$ cat config.mk
export PLATFORM = asap7
export DESIGN_NAME = seq_divider
export DESIGN_NICKNAME = d
export VERILOG_FILES = /design/src/rtl/seq_divider_pkg.sv /design/src/rtl/div_trial_sub.sv /design/src/rtl/full_adder.sv /design/src/rtl/seq_divider.sv
export SDC_FILE = /design/constraint.sdc
export NUM_CORES = 1
export LEC_CHECK = 0
export ABC_AREA = 1
export BUFFER_PORTS_ARGS = -buffer_cell BUFx4_ASAP7_75t_R
export CAP_MARGIN = 20
export CORE_MARGIN = 1
export CORE_UTILIZATION = 41
export CORNER = BC
export DETAILED_ROUTE_END_ITERATION = 16
export SLEW_MARGIN = 15
export SYNTH_ARGS = -nofsm -noshare
export SYNTH_HDL_FRONTEND = slang
export SYNTH_SLANG_ARGS = --single-unit
$ cat constraint.sdc
# times in ps, capacitances in fF
create_clock -name clk -period 1662 [get_ports clk]
set_input_delay 0 -clock clk [delete_from_list [all_inputs] [get_ports clk]]
set_output_delay 0 -clock clk [all_outputs]
set_load 1 [all_outputs]
$ cat src/rtl/seq_divider_pkg.sv
// rtl/seq_divider_pkg.sv - shared types and constants for the sequential divider
package seq_divider_pkg;

    localparam int DIV_WIDTH = 32;
    localparam int CNT_W     = $clog2(DIV_WIDTH);

    typedef enum logic [1:0] {
        IDLE = 2'd0,
        RUN  = 2'd1,
        FIX  = 2'd2
    } state_t;

endpackage

$ cat src/rtl/div_trial_sub.sv
// rtl/div_trial_sub.sv - ripple-carry trial subtractor (a - b) with borrow out
module div_trial_sub #(
    parameter int W = 33
) (
    input  logic [W-1:0] a,
    input  logic [W-1:0] b,
    output logic [W-1:0] diff,
    output logic         borrow
);

    logic [W:0] carry;

    // a - b as a + ~b + 1; a missing carry-out means the subtraction borrowed
    assign carry[0] = 1'b1;

    for (genvar i = 0; i < W; i++) begin : g_bit
        full_adder u_fa (
            .a    (a[i]),
            .b    (~b[i]),
            .cin  (carry[i]),
            .sum  (diff[i]),
            .cout (carry[i+1])
        );
    end

    assign borrow = ~carry[W];

endmodule

$ cat src/rtl/full_adder.sv
// rtl/full_adder.sv - single-bit full-adder cell
module full_adder (
    input  logic a,
    input  logic b,
    input  logic cin,
    output logic sum,
    output logic cout
);

    assign sum  = a ^ b ^ cin;
    assign cout = (a & b) | (a & cin) | (b & cin);

endmodule

$ cat src/rtl/seq_divider.sv
// rtl/seq_divider.sv - restoring shift-and-subtract divider, one bit per clock
module seq_divider
    import seq_divider_pkg::*;
#(
    parameter int WIDTH = DIV_WIDTH
) (
    input  logic             clk,
    input  logic             rst,
    input  logic             start,
    input  logic             is_signed,
    input  logic [WIDTH-1:0] dividend,
    input  logic [WIDTH-1:0] divisor,
    output logic             busy,
    output logic             done,
    output logic [WIDTH-1:0] quotient,
    output logic [WIDTH-1:0] remainder,
    output logic             div_by_zero
);

    state_t             state, state_nxt;
    logic [CNT_W-1:0]   count;
    logic [WIDTH-1:0]   r, q;
    logic [WIDTH-1:0]   dvs_mag, dvd_orig;
    logic               neg_q, neg_r, dvs_zero;

    logic [WIDTH:0]     r_shift, trial_diff;
    logic               trial_borrow;
    logic               trial_msb_unused;

    // Shifted partial remainder can reach 2^WIDTH, hence the extra bit
    assign r_shift = {r, q[WIDTH-1]};

    div_trial_sub #(.W(WIDTH + 1)) u_trial (
        .a      (r_shift),
        .b      ({1'b0, dvs_mag}),
        .diff   (trial_diff),
        .borrow (trial_borrow)
    );

    // On no-borrow the difference is below the divisor, so its top bit is always 0
    assign trial_msb_unused = trial_diff[WIDTH];

    always_ff @(posedge clk) begin
        if (rst) begin
            state <= IDLE;
        end else begin
            state <= state_nxt;
        end
    end

    always_comb begin
        state_nxt = state;
        case (state)
            IDLE:    if (start) state_nxt = RUN;
            RUN:     if (count == CNT_W'(WIDTH - 1)) state_nxt = FIX;
            FIX:     state_nxt = IDLE;
            default: state_nxt = IDLE;
        endcase
    end

    always_comb begin
        busy = (state != IDLE);
    end

    always_ff @(posedge clk) begin
        if (rst) begin
            count       <= '0;
            r           <= '0;
            q           <= '0;
            dvs_mag     <= '0;
            dvd_orig    <= '0;
            neg_q       <= 1'b0;
            neg_r       <= 1'b0;
            dvs_zero    <= 1'b0;
            done        <= 1'b0;
            quotient    <= '0;
            remainder   <= '0;
            div_by_zero <= 1'b0;
        end else begin
            done <= 1'b0;
            case (state)
                IDLE: begin
                    if (start) begin
                        r        <= '0;
                        q        <= (is_signed && dividend[WIDTH-1]) ? ('0 - dividend) : dividend;
                        dvs_mag  <= (is_signed && divisor[WIDTH-1]) ? ('0 - divisor) : divisor;
                        dvd_orig <= dividend;
                        dvs_zero <= (divisor == '0);
                        neg_q    <= is_signed && (dividend[WIDTH-1] ^ divisor[WIDTH-1]);
                        neg_r    <= is_signed && dividend[WIDTH-1];
                        count    <= '0;
                    end
                end
                RUN: begin
                    r     <= trial_borrow ? r_shift[WIDTH-1:0] : trial_diff[WIDTH-1:0];
                    q     <= {q[WIDTH-2:0], ~trial_borrow};
                    count <= count + 1'b1;
                end
                FIX: begin
                    done        <= 1'b1;
                    div_by_zero <= dvs_zero;
                    if (dvs_zero) begin
                        quotient  <= '1;
                        remainder <= dvd_orig;
                    end else begin
                        quotient  <= neg_q ? ('0 - q) : q;
                        remainder <= neg_r ? ('0 - r) : r;
                    end
                end
                default: ;
            endcase
        end
    end

endmodule

==> run_summary.xml, run 1 <==
<?xml version="1.0" encoding="UTF-8"?>
<metrics>
  <group name="outcome">
    <metric name="status" unit="">completed</metric>
  </group>
  <group name="clock_network">
    <metric name="cts_setup_buffers" unit="">0</metric>
    <metric name="cts.htree.levels" unit="">1</metric>
    <metric name="cts_tree" unit="">built</metric>
    <metric name="number_of_buffers_inserted_during_clock_tree_synthesis" unit="">14</metric>
    <metric name="cts_buffer_depth" unit="">3</metric>
    <metric name="cts.clk_slew.worst_paths" unit="ps">12</metric>
    <metric name="clkSinkCount" unit="">204</metric>
    <metric name="cts.root.buffer_cell" unit="">BUFx8_ASAP7_75t_R</metric>
    <metric name="clkLatencyLatePin" unit="ps">64</metric>
  </group>
  <group name="routing">
    <metric name="drt.antenna.violating_nets" unit="">0</metric>
    <metric name="vias" unit="">14800</metric>
    <metric name="routed_wirelength" unit="mm">4.52</metric>
    <metric name="routed_via_density" unit="">6.94</metric>
    <metric name="m4_length" unit="um">320</metric>
    <metric name="wire_per_inst" unit="um">2.12</metric>
    <metric name="m3WireLength" unit="mm">2.27</metric>
    <metric name="route.detailed.drc" unit="">0</metric>
    <metric name="detail_route.iter0.violations" unit="">217</metric>
    <metric name="dr.pass1.iters" unit="">4</metric>
    <metric name="routedLengthm2" unit="mm">1.80</metric>
  </group>
  <group name="synth">
    <metric name="netlist_instances" unit="">1659</metric>
    <metric name="area_fraction_in_compound_gates_after_synthesis" unit="%">33.5</metric>
    <metric name="synth-main-ff-cell" unit="">DFFHQNx1_ASAP7_75t_R</metric>
    <metric name="synth_comb_area_leader" unit="">compound AO/OA/AOI/OAI gates</metric>
    <metric name="synth_top_area_share" unit="%">30.2</metric>
    <metric name="syn_nets" unit="">1757</metric>
    <metric name="synth_fa_ha_area_share" unit="%">3.11</metric>
    <metric name="post_synth_xor_area_fraction" unit="%">4.83</metric>
    <metric name="synth_largest_area_cell" unit="">DFFHQNx1_ASAP7_75t_R</metric>
    <metric name="synth.yosys.seq_area_share" unit="%">30.2</metric>
    <metric name="syn_area" unit="um^2">197</metric>
    <metric name="synth-seq-cells" unit="">204</metric>
    <metric name="ys_types" unit="">39</metric>
    <metric name="synth-warning-count" unit="">1</metric>
    <metric name="synth.area.top_cells" unit="">DFFHQNx1_ASAP7_75t_R, OA21x2_ASAP7_75t_R, AOI21x1_ASAP7_75t_R</metric>
    <metric name="avgSynthCellArea" unit="um^2">0.119</metric>
    <metric name="synth-async-reset-ratio" unit="%">0</metric>
    <metric name="yosys.area_share.simple" unit="%">17.8</metric>
  </group>
  <group name="grt">
    <metric name="grt_use_total" unit="%">9.51</metric>
    <metric name="grt-ovfl-total" unit="">0</metric>
    <metric name="grt_pass1_vias" unit="">13800</metric>
    <metric name="first_pass_grt_wire_length" unit="mm">7.10</metric>
    <metric name="grt_max_degree" unit="">75</metric>
  </group>
  <group name="cells_and_area">
    <metric name="design.final.nets" unit="">2065</metric>
    <metric name="fillCellCount" unit="">2471</metric>
    <metric name="antenna-diode-count" unit="">0</metric>
    <metric name="multi_input_area" unit="um^2">117</metric>
    <metric name="final_cell_count_no_fill" unit="">2134</metric>
    <metric name="area_growth_syn_to_layout" unit="%">18.2</metric>
    <metric name="post_route_cell_area" unit="um^2">232</metric>
    <metric name="seq_area" unit="um^2">59.5</metric>
    <metric name="final_layout_size_suffix_gt1_share" unit="%">40.0</metric>
  </group>
  <group name="place">
    <metric name="dp_hpwl" unit="mm">3.18</metric>
    <metric name="dpl-instance-area" unit="um^2">209</metric>
    <metric name="numPlacedInstances" unit="">1864</metric>
    <metric name="port_buffers" unit="">134</metric>
    <metric name="detailedPlace.worstSlack" unit="ps">439</metric>
    <metric name="global_placement_routability_congestion" unit="">0.561</metric>
  </group>
  <group name="timing">
    <metric name="timing.hold.ws" unit="ps">3.80</metric>
    <metric name="finalSetupViolations" unit="">0</metric>
    <metric name="slew_at_the_pin_with_the_worst_max_slew_slack" unit="ps">214</metric>
    <metric name="final_max_slew_viol_count" unit="">0</metric>
    <metric name="layout_min_cycle_time" unit="ps">1218</metric>
    <metric name="hold_viol_final" unit="">0</metric>
    <metric name="fin_worst_skew" unit="ps">6.95</metric>
    <metric name="worst_slack" unit="ps">444</metric>
    <metric name="fmaxAchievable" unit="GHz">0.821</metric>
    <metric name="tns" unit="ps">0</metric>
    <metric name="period_share" unit="%">73.3</metric>
    <metric name="grt_setup_unrepaired" unit="">false</metric>
    <metric name="slew-limit-headroom" unit="%">33.0</metric>
  </group>
  <group name="critical_path">
    <metric name="timing.critical_path.from_type" unit="">flip-flop</metric>
    <metric name="worstPathRequired" unit="ps">1721</metric>
    <metric name="cpLargestDelayFamily" unit="">adder cells</metric>
    <metric name="criticalPathCategory" unit="">reg -&gt; reg</metric>
    <metric name="worstPathBufferInverterCount" unit="">31</metric>
    <metric name="critical-path-top-cell-by-count" unit="">INVx1_ASAP7_75t_R</metric>
    <metric name="critical_path.slowest_cell" unit="">AND2x2_ASAP7_75t_R</metric>
    <metric name="cpPeakStageDelay" unit="ps">85</metric>
    <metric name="cp-end-kind" unit="">flip-flop</metric>
    <metric name="critical_path_peak_fanout" unit="">45</metric>
    <metric name="worstPathArrival" unit="ps">1278</metric>
  </group>
  <group name="floorplanning">
    <metric name="die_h" unit="um">23.9</metric>
    <metric name="die_footprint" unit="um^2">571</metric>
    <metric name="start_util" unit="%">41.6</metric>
    <metric name="coreArea" unit="um^2">472</metric>
    <metric name="top_level_ports" unit="">135</metric>
    <metric name="row_count" unit="">80</metric>
    <metric name="floorplan.die.width" unit="um">23.9</metric>
  </group>
  <group name="power">
    <metric name="pwr_density_cell" unit="nW/um^2">2650</metric>
    <metric name="p_leak" unit="uW">0.149</metric>
    <metric name="vdd_drop_max" unit="V">0.00178</metric>
  </group>
  <group name="flow_run">
    <metric name="maxCapViolations" unit="">0</metric>
  </group>
  <group name="worst_hold_path">
    <metric name="hp-class" unit="">in -&gt; reg</metric>
  </group>
</metrics>
-- synthesized netlist by cell type, types with 8 or more instances --
| cell | count |
|---|---|
| NOR2x1_ASAP7_75t_R | 73 |
| NOR2x2_ASAP7_75t_R | 8 |
| AND3x1_ASAP7_75t_R | 40 |
| BUFx2_ASAP7_75t_R | 100 |
| AOI22x1_ASAP7_75t_R | 14 |
| OA211x2_ASAP7_75t_R | 9 |
| OA21x2_ASAP7_75t_R | 207 |
| OR2x2_ASAP7_75t_R | 15 |
| AO21x1_ASAP7_75t_R | 137 |
| AOI21x1_ASAP7_75t_R | 139 |
| XOR2x2_ASAP7_75t_R | 48 |
| DFFHQNx1_ASAP7_75t_R | 204 |
| XNOR2x2_ASAP7_75t_R | 8 |
| NAND3x1_ASAP7_75t_R | 12 |
| OR4x1_ASAP7_75t_R | 8 |
| INVx1_ASAP7_75t_R | 300 |
| OAI21x1_ASAP7_75t_R | 61 |
| AO32x1_ASAP7_75t_R | 20 |
| AO22x1_ASAP7_75t_R | 20 |
| NOR3x1_ASAP7_75t_R | 9 |
| AND2x2_ASAP7_75t_R | 55 |
| NAND2x1_ASAP7_75t_R | 100 |
| FAx1_ASAP7_75t_R | 30 |
-- worst register-to-register path: cells and delay by family, from the launching register on --
family	cells	stage delay (ps)
buffers and inverters	31	410
AND/OR/NAND/NOR	4	166
flip-flops	1	52
adder cells (fa/ha/maj)	30	520
AO/OA/AOI/OAI	2	68
-- registers in the layout (all words and copies together), names as in the netlist --
register and count:
neg_q 1, dvd_orig 32, div_by_zero 1, remainder 32
dvs_mag 32, r 32, q 32, dvs_zero 1
quotient 32, neg_r 1, state 2, done 1
count 5
-- report_power, final --
part	switching, uW	internal, uW
registers	16.2	208
logic	126	112
clock network	71.7	82.7
-- layout make-up --
| type | instances | share of cell area [%] |
|---|---|---|
| timing repair buffer | 392 | 14.2 |
| clock inverter | 4 | 0.245 |
| tap | 160 | 2.01 |
| multi-input combinational | 1053 | 50.2 |
| clock buffer | 19 | 2.10 |
| inverter | 302 | 5.71 |
| sequential | 204 | 25.6 |
-- cells in the final DEF, fill, tap and decap left out, types with 14 or more instances in the layout --
cell                  count
INVx1_ASAP7_75t_R       298
BUFx2_ASAP7_75t_R       249
OA21x2_ASAP7_75t_R      207
DFFHQNx1_ASAP7_75t_R    204
AOI21x1_ASAP7_75t_R     139
AO21x1_ASAP7_75t_R      137
BUFx4_ASAP7_75t_R       134
NAND2x1_ASAP7_75t_R     100
NOR2x1_ASAP7_75t_R       73
OAI21x1_ASAP7_75t_R      61
AND2x2_ASAP7_75t_R       55
XOR2x2_ASAP7_75t_R       48
AND3x1_ASAP7_75t_R       39
FAx1_ASAP7_75t_R         30
AO32x1_ASAP7_75t_R       20
AO22x1_ASAP7_75t_R       20
OR2x2_ASAP7_75t_R        15
AOI22x1_ASAP7_75t_R      14
-- routing by layer --
layer  part of all wire [%]  GRT usage, %
M7                        0             0
M6                        0             0
M5                      2.7          1.48
M4                      7.1          1.46
M3                       50          20.6
M2                       40          22.3
-- per-stage QoR --
step / total power [uW] / utilization (%)
floorplan: 419 / -
global placement: 450 / 44.1
detailed placement: 452 / 44.2
CTS: 618 / 49.2
global route: 635 / 49.2
finish: 616 / 49.2
-- final timing paths --
kind,start,endpoint,slack [ps],cells after the start
setup reg to reg,q[31]$_SDFFE_PP0P_,r[0]$_SDFFE_PP0P_,444,67
setup / recovery,q[31]$_SDFFE_PP0P_,r[0]$_SDFFE_PP0P_,444,67
hold reg to reg,q[27]$_SDFFE_PP0P_,quotient[27]$_SDFFE_PP0P_,41,2
hold / removal,divisor[21],dvs_mag[21]$_SDFFE_PP0P_,4,6
-- repair_timing --
| action | CTS | global route |
|---|---|---|
| hold buffers | 247 | 0 |
| gates resized for setup | 0 | 0 |
| hold endpoints to repair | 120 | 0 |
-- kinds of logic after synthesis --
| family | after synthesis |
|---|---|
| DFF | 204 |
| xor gates and xnor gates | 59 |
| and+or+nand+nor | 349 |
| buffers and inverters | 402 |
| adders and majority gates | 30 |
| AOI/OAI and AO/OA | 615 |
Note: power is estimated with default switching activity, not from simulation.
==> inputs of run 2 (changes only) <==
==> constraint.sdc (replaced) <==
# times in ps, capacitances in fF
create_clock -name clk -period 1210 [get_ports clk]
set_input_delay 0 -clock clk [delete_from_list [all_inputs] [get_ports clk]]
set_output_delay 0 -clock clk [all_outputs]
set_load 1 [all_outputs]
==> run 2 against run 1 <==
  * Routed wire length shrank 0.35%
  * Sequential power grew 38%
  * Final area is essentially flat
  * Non-clock buffer count grew 2
  * Sequential share of layout area is essentially flat
  * Clock skew shrank 1.1 ps
  * Sequential cell count is the same
  * First-iteration DRC count shrank 19%
  * Fmax grew 7.5%
  * Critical path type unchanged
  * Largest power group unchanged
==> run_summary.xml, run 2 (same netlist as run 1, synthesis figures left out) <==
<?xml version="1.0" encoding="UTF-8"?>
<metrics>
  <group name="timing">
    <metric name="period_share" unit="%">93.7</metric>
    <metric name="fmaxAchievable" unit="GHz">0.882</metric>
    <metric name="worst_slack" unit="ps">76.3</metric>
    <metric name="hold_viol_final" unit="">0</metric>
    <metric name="finalSetupViolations" unit="">0</metric>
    <metric name="layout_min_cycle_time" unit="ps">1134</metric>
    <metric name="slew-limit-headroom" unit="%">39.6</metric>
    <metric name="slew_at_the_pin_with_the_worst_max_slew_slack" unit="ps">193</metric>
    <metric name="grt_setup_unrepaired" unit="">false</metric>
    <metric name="fin_worst_skew" unit="ps">5.89</metric>
    <metric name="tns" unit="ps">0</metric>
    <metric name="final_max_slew_viol_count" unit="">0</metric>
  </group>
  <group name="critical_path">
    <metric name="worstPathRequired" unit="ps">1263</metric>
    <metric name="critical-path-top-cell-by-count" unit="">INVx1_ASAP7_75t_R</metric>
    <metric name="timing.critical_path.from_type" unit="">flip-flop</metric>
    <metric name="criticalPathCategory" unit="">reg -&gt; reg</metric>
    <metric name="worstPathArrival" unit="ps">1187</metric>
    <metric name="critical_path_peak_fanout" unit="">19</metric>
    <metric name="cpPeakStageDelay" unit="ps">52</metric>
    <metric name="critical_path.slowest_cell" unit="">DFFHQNx1_ASAP7_75t_R</metric>
    <metric name="cp-end-kind" unit="">flip-flop</metric>
  </group>
  <group name="routing">
    <metric name="dr.pass1.iters" unit="">4</metric>
    <metric name="routed_wirelength" unit="mm">4.50</metric>
    <metric name="wire_per_inst" unit="um">2.11</metric>
    <metric name="detail_route.iter0.violations" unit="">175</metric>
    <metric name="routedLengthm2" unit="mm">1.79</metric>
    <metric name="route.detailed.drc" unit="">0</metric>
    <metric name="drt.antenna.violating_nets" unit="">0</metric>
    <metric name="m3WireLength" unit="mm">2.27</metric>
    <metric name="routed_via_density" unit="">6.89</metric>
    <metric name="m4_length" unit="um">335</metric>
    <metric name="vias" unit="">14700</metric>
  </group>
  <group name="floorplanning">
    <metric name="floorplan.die.width" unit="um">23.9</metric>
    <metric name="die_footprint" unit="um^2">571</metric>
    <metric name="coreArea" unit="um^2">472</metric>
    <metric name="start_util" unit="%">41.6</metric>
    <metric name="die_h" unit="um">23.9</metric>
    <metric name="top_level_ports" unit="">135</metric>
    <metric name="row_count" unit="">80</metric>
  </group>
  <group name="place">
    <metric name="detailedPlace.worstSlack" unit="ps">69.0</metric>
    <metric name="global_placement_routability_congestion" unit="">0.565</metric>
    <metric name="dp_hpwl" unit="mm">3.20</metric>
    <metric name="port_buffers" unit="">134</metric>
    <metric name="numPlacedInstances" unit="">1869</metric>
  </group>
  <group name="clock_network">
    <metric name="cts_setup_buffers" unit="">0</metric>
    <metric name="cts.root.buffer_cell" unit="">BUFx8_ASAP7_75t_R</metric>
    <metric name="cts_tree" unit="">built</metric>
    <metric name="number_of_buffers_inserted_during_clock_tree_synthesis" unit="">14</metric>
    <metric name="cts_repair_resize_count" unit="">0</metric>
    <metric name="cts_buffer_depth" unit="">3</metric>
    <metric name="clkSinkCount" unit="">204</metric>
    <metric name="cts_hold_buffers" unit="">244</metric>
    <metric name="cts.htree.levels" unit="">1</metric>
    <metric name="cts.clk_slew.worst_paths" unit="ps">13</metric>
    <metric name="clkLatencyLatePin" unit="ps">63</metric>
  </group>
  <group name="grt">
    <metric name="grt_use_total" unit="%">9.50</metric>
    <metric name="grt_max_degree" unit="">75</metric>
    <metric name="grt-ovfl-total" unit="">0</metric>
    <metric name="grt_pass1_vias" unit="">13800</metric>
    <metric name="first_pass_grt_wire_length" unit="mm">7.07</metric>
  </group>
  <group name="cells_and_area">
    <metric name="final_core_utilization" unit="%">49.2</metric>
    <metric name="fillCellCount" unit="">2495</metric>
    <metric name="multi_input_area" unit="um^2">117</metric>
    <metric name="final_layout_size_suffix_gt1_share" unit="%">40.1</metric>
    <metric name="area_growth_syn_to_layout" unit="%">18.3</metric>
    <metric name="seq_area" unit="um^2">59.5</metric>
    <metric name="final_cell_count_no_fill" unit="">2137</metric>
    <metric name="mostFrequentLayoutCell" unit="">INVx1_ASAP7_75t_R</metric>
    <metric name="antenna-diode-count" unit="">0</metric>
    <metric name="leading_cell_types_in_the_layout_fill_and_taps_excluded" unit="">INVx1_ASAP7_75t_R, BUFx2_ASAP7_75t_R, OA21x2_ASAP7_75t_R</metric>
    <metric name="design.final.nets" unit="">2067</metric>
  </group>
  <group name="power">
    <metric name="pwr_density_cell" unit="nW/um^2">3630</metric>
    <metric name="vdd_drop_max" unit="V">0.00205</metric>
    <metric name="p_leak" unit="uW">0.150</metric>
  </group>
  <group name="worst_hold_path">
    <metric name="hp-class" unit="">in -&gt; reg</metric>
  </group>
  <group name="flow_run">
    <metric name="maxCapViolations" unit="">0</metric>
  </group>
  <group name="outcome">
    <metric name="status" unit="">completed</metric>
  </group>
</metrics>
## run 2: cell type report
| cell class | instances | area share, % |
|---|---|---|
| Multi-Input combinational cell | 1053 | 50.1 |
| Sequential cell | 204 | 25.6 |
| Timing Repair Buffer | 394 | 14.2 |
| Inverter | 302 | 5.70 |
| Clock buffer | 22 | 2.14 |
| Tap cell | 160 | 2.01 |
| Clock inverter | 2 | 0.194 |
## run 2: metrics by stage
| stage | hold WS (ps) | area, um^2 | power, uW |
|---|---|---|---|
| final | 2.53 | 233 | 845 |
| after global placement | 23.5 | 209 | 618 |
| after CTS | 0.672 | 233 | 848 |
| after detailed placement | 23.6 | 209 | 620 |
| after global routing | 1.52 | 233 | 870 |
| after floorplan | 4.55 | 197 | 576 |
## run 2: worst paths after layout
check	from	cells after the start	slack, ps	endpoint
min reg2reg	quotient[5]$_SDFFE_PP0P_	1	43	quotient[5]$_SDFFE_PP0P_
max reg2reg	q[31]$_SDFFE_PP0P_	68	76	r[28]$_SDFFE_PP0P_
min	dividend[15]	5	3	dvd_orig[15]$_SDFFE_PP0P_
max	q[31]$_SDFFE_PP0P_	68	76	r[28]$_SDFFE_PP0P_
## run 2: power breakdown
part | leakage, uW | switching [uW] | internal [uW]
sequential | 0.0333 | 22.3 | 285
clock | 0.00501 | 98.2 | 113
combinational | 0.111 | 173 | 153
total | 0.150 | 294 | 551
## run 2: critical path, delay by kind of cell (launching register included)
| family | cells | cell delay [ps] |
|---|---|---|
| AO/OA/AOI/OAI | 3 | 57 |
| adder cells (fa/ha/maj) | 30 | 516 |
| buffers and inverters | 32 | 442 |
| flip-flops | 1 | 52 |
| AND/OR/NAND/NOR | 3 | 50 |
## run 2: layer usage
layer,GRT usage (%),part of all wire (%)
M5,1.47,2.3
M3,20.6,51
M7,0,0
M4,1.67,7.4
M6,0,0
M2,22.2,40
==> inputs of run 3 (changes only) <==
--- a/config.mk
+++ b/config.mk
@@ -8,7 +8,7 @@
 export ABC_AREA = 1
 export BUFFER_PORTS_ARGS = -buffer_cell BUFx4_ASAP7_75t_R
 export CAP_MARGIN = 20
-export CORE_MARGIN = 1
+export CORE_MARGIN = 1.2
 export CORE_UTILIZATION = 41
 export CORNER = BC
 export DETAILED_ROUTE_END_ITERATION = 16
==> run 3 against run 2 <==
  * Total power rose by 2.1%
  * Clock skew rose by 1.3 ps
  * Sequential share of layout area is essentially flat
  * Register-to-register slack hardly changed
==> run_summary.xml, run 3 (same netlist as run 1, synthesis figures left out) <==
<?xml version="1.0" encoding="UTF-8"?>
<metrics>
  <group name="outcome">
    <metric name="status" unit="">completed</metric>
  </group>
  <group name="critical_path">
    <metric name="critical_path_peak_fanout" unit="">14</metric>
    <metric name="reg2reg_from" unit="">q[31]$_SDFFE_PP0P_</metric>
    <metric name="reg2reg_setup_slack" unit="ps">75</metric>
    <metric name="worstRegToRegCells" unit="">68</metric>
    <metric name="cpPeakStageDelay" unit="ps">52</metric>
    <metric name="reg2reg_end" unit="">r[0]$_SDFFE_PP0P_</metric>
    <metric name="timing.critical_path.from_type" unit="">flip-flop</metric>
    <metric name="critical-path-top-cell-by-count" unit="">INVx1_ASAP7_75t_R</metric>
    <metric name="critical_path.slowest_cell" unit="">DFFHQNx1_ASAP7_75t_R</metric>
    <metric name="criticalPathCategory" unit="">reg -&gt; reg</metric>
    <metric name="setup.worst_path.start" unit="">q[31]$_SDFFE_PP0P_</metric>
    <metric name="cp-end-kind" unit="">flip-flop</metric>
    <metric name="worstPathRequired" unit="ps">1268</metric>
    <metric name="worstPathArrival" unit="ps">1193</metric>
  </group>
  <group name="routing">
    <metric name="drt.antenna.violating_nets" unit="">0</metric>
    <metric name="wire_per_inst" unit="um">2.15</metric>
    <metric name="routedLengthm2" unit="mm">1.83</metric>
    <metric name="detail_route.iter0.violations" unit="">231</metric>
    <metric name="m3WireLength" unit="mm">2.29</metric>
    <metric name="dr.pass1.iters" unit="">4</metric>
    <metric name="routed_wirelength" unit="mm">4.59</metric>
    <metric name="highest_layer" unit="">M5</metric>
    <metric name="m4_length" unit="um">344</metric>
    <metric name="vias" unit="">14900</metric>
    <metric name="route.detailed.drc" unit="">0</metric>
    <metric name="routed_via_density" unit="">6.96</metric>
  </group>
  <group name="grt">
    <metric name="grt_pass1_vias" unit="">13900</metric>
    <metric name="grt_max_degree" unit="">75</metric>
    <metric name="grt_use_total" unit="%">9.26</metric>
    <metric name="first_pass_grt_wire_length" unit="mm">7.22</metric>
    <metric name="grt-ovfl-total" unit="">0</metric>
  </group>
  <group name="power">
    <metric name="comb_power_share" unit="%">37.9</metric>
    <metric name="p_leak" unit="uW">0.150</metric>
    <metric name="power.clock.fraction" unit="%">26.4</metric>
    <metric name="p_sw" unit="uW">297</metric>
    <metric name="p_int" unit="uW">566</metric>
    <metric name="vdd_drop_max" unit="V">0.00222</metric>
    <metric name="pwr-share-seq" unit="%">35.7</metric>
    <metric name="swShare" unit="%">34.4</metric>
    <metric name="power.total" unit="uW">863</metric>
    <metric name="pwr_density_cell" unit="nW/um^2">3700</metric>
  </group>
  <group name="timing">
    <metric name="final_max_slew_viol_count" unit="">0</metric>
    <metric name="slew_at_the_pin_with_the_worst_max_slew_slack" unit="ps">191</metric>
    <metric name="fin_worst_skew" unit="ps">7.22</metric>
    <metric name="period_share" unit="%">93.8</metric>
    <metric name="layout_min_cycle_time" unit="ps">1135</metric>
    <metric name="finalSetupViolations" unit="">0</metric>
    <metric name="fmaxAchievable" unit="GHz">0.881</metric>
    <metric name="grt_setup_unrepaired" unit="">false</metric>
    <metric name="tns" unit="ps">0</metric>
    <metric name="slew-limit-headroom" unit="%">40.2</metric>
    <metric name="hold_viol_final" unit="">0</metric>
  </group>
  <group name="cells_and_area">
    <metric name="leading_cell_types_in_the_layout_fill_and_taps_excluded" unit="">INVx1_ASAP7_75t_R, BUFx2_ASAP7_75t_R, OA21x2_ASAP7_75t_R</metric>
    <metric name="design.final.nets" unit="">2067</metric>
    <metric name="antenna-diode-count" unit="">0</metric>
    <metric name="mostFrequentLayoutCell" unit="">INVx1_ASAP7_75t_R</metric>
    <metric name="area_growth_syn_to_layout" unit="%">18.5</metric>
    <metric name="final_layout_size_suffix_gt1_share" unit="%">40.1</metric>
  </group>
  <group name="clock_network">
    <metric name="cts_buffer_depth" unit="">3</metric>
    <metric name="number_of_buffers_inserted_during_clock_tree_synthesis" unit="">14</metric>
    <metric name="cts_tree" unit="">built</metric>
    <metric name="clkLatencyLatePin" unit="ps">65</metric>
    <metric name="cts.root.buffer_cell" unit="">BUFx8_ASAP7_75t_R</metric>
    <metric name="cts.htree.levels" unit="">1</metric>
    <metric name="cts.clk_slew.worst_paths" unit="ps">15</metric>
    <metric name="clkSinkCount" unit="">204</metric>
  </group>
  <group name="worst_hold_path">
    <metric name="holdCritStartpoint" unit="">dividend[17]</metric>
    <metric name="worstHoldPathCells" unit="">5</metric>
    <metric name="hp-class" unit="">in -&gt; reg</metric>
    <metric name="holdPathEnd" unit="">dvd_orig[17]$_SDFFE_PP0P_</metric>
  </group>
  <group name="floorplanning">
    <metric name="floorplan.die.width" unit="um">24.3</metric>
    <metric name="top_level_ports" unit="">135</metric>
    <metric name="row_count" unit="">80</metric>
    <metric name="start_util" unit="%">41.7</metric>
    <metric name="coreArea" unit="um^2">471</metric>
    <metric name="die_h" unit="um">24.3</metric>
    <metric name="die_footprint" unit="um^2">590</metric>
  </group>
  <group name="place">
    <metric name="global_placement_routability_congestion" unit="">0.549</metric>
    <metric name="dp_hpwl" unit="mm">3.21</metric>
    <metric name="port_buffers" unit="">134</metric>
  </group>
  <group name="flow_run">
    <metric name="maxCapViolations" unit="">0</metric>
  </group>
</metrics>
==> run 3: cell type report <==
type                            instances  area, um^2
Fill cell                            2450         238
Timing Repair Buffer                  394        33.0
Sequential cell                       204        59.5
Multi-Input combinational cell       1053         117
Clock buffer                           21        5.47
Inverter                              302        13.3
Tap cell                              160        4.67
Clock inverter                          3       0.525
==> run 3: what timing repair did <==
| item | in CTS | in global routing |
|---|---|---|
| hold endpoints to repair | 119 | 0 |
| setup buffers | 0 | 0 |
| resized for setup | 0 | 0 |
| hold buffers | 245 | 0 |
| endpoints found under the setup margin | 0 | 0 |
==> run 3: metrics by stage <==
stage	instances	instance area, um^2	worst slack (ps)	utilization [%]	hold WS [ps]
after detailed placement	1868	209	71.3	44.4	23.7
after CTS	2137	233	69.4	49.5	0.399
final	2137	233	75.2	49.5	1.27
after floorplan	1659	197	117	-	4.55
after global routing	2137	233	15.4	49.5	1.01
after global placement	1868	209	79.0	44.4	23.7
==> run 3: how the worst max path moves through the flow <==
stage	to	slack [ps]	cells after the start
6_report	r[0]$_SDFFE_PP0P_	75	68
3_5_place_dp	r[0]$_SDFFE_PP0P_	71	68
3_3_place_gp	r[0]$_SDFFE_PP0P_	79	68
2_1_floorplan	r[14]$_SDFFE_PP0P_	117	69
5_1_grt	r[0]$_SDFFE_PP0P_	15	68
4_1_cts	r[0]$_SDFFE_PP0P_	69	68
==> run 3: power by group through the flow <==
stage               registers (uW)  logic [uW]  clock network, uW
detailed placement             316         305                  0
finish                         308         327                228
floorplan                      309         267                  0
global placement               316         304                  0
CTS                            308         328                230
global route                   309         342                237
==> run 3: critical path, delay by kind of cell, from the launching register on <==
family	cells	cell delay, ps
AOI/OAI and AO/OA	2	41
adders and majority gates	30	515
buffers and inverters	32	431
DFF	1	52
and+or+nand+nor	4	78
==> run 3: layer usage <==
metal | vias to the layer above | global-route usage (%)
M4 | 97 | 1.69
M2 | 8173 | 21.7
M3 | 647 | 19.8
M7 | - | 0
M5 | 0 | 1.49
M1 | 5951 | -
M6 | 0 | 0
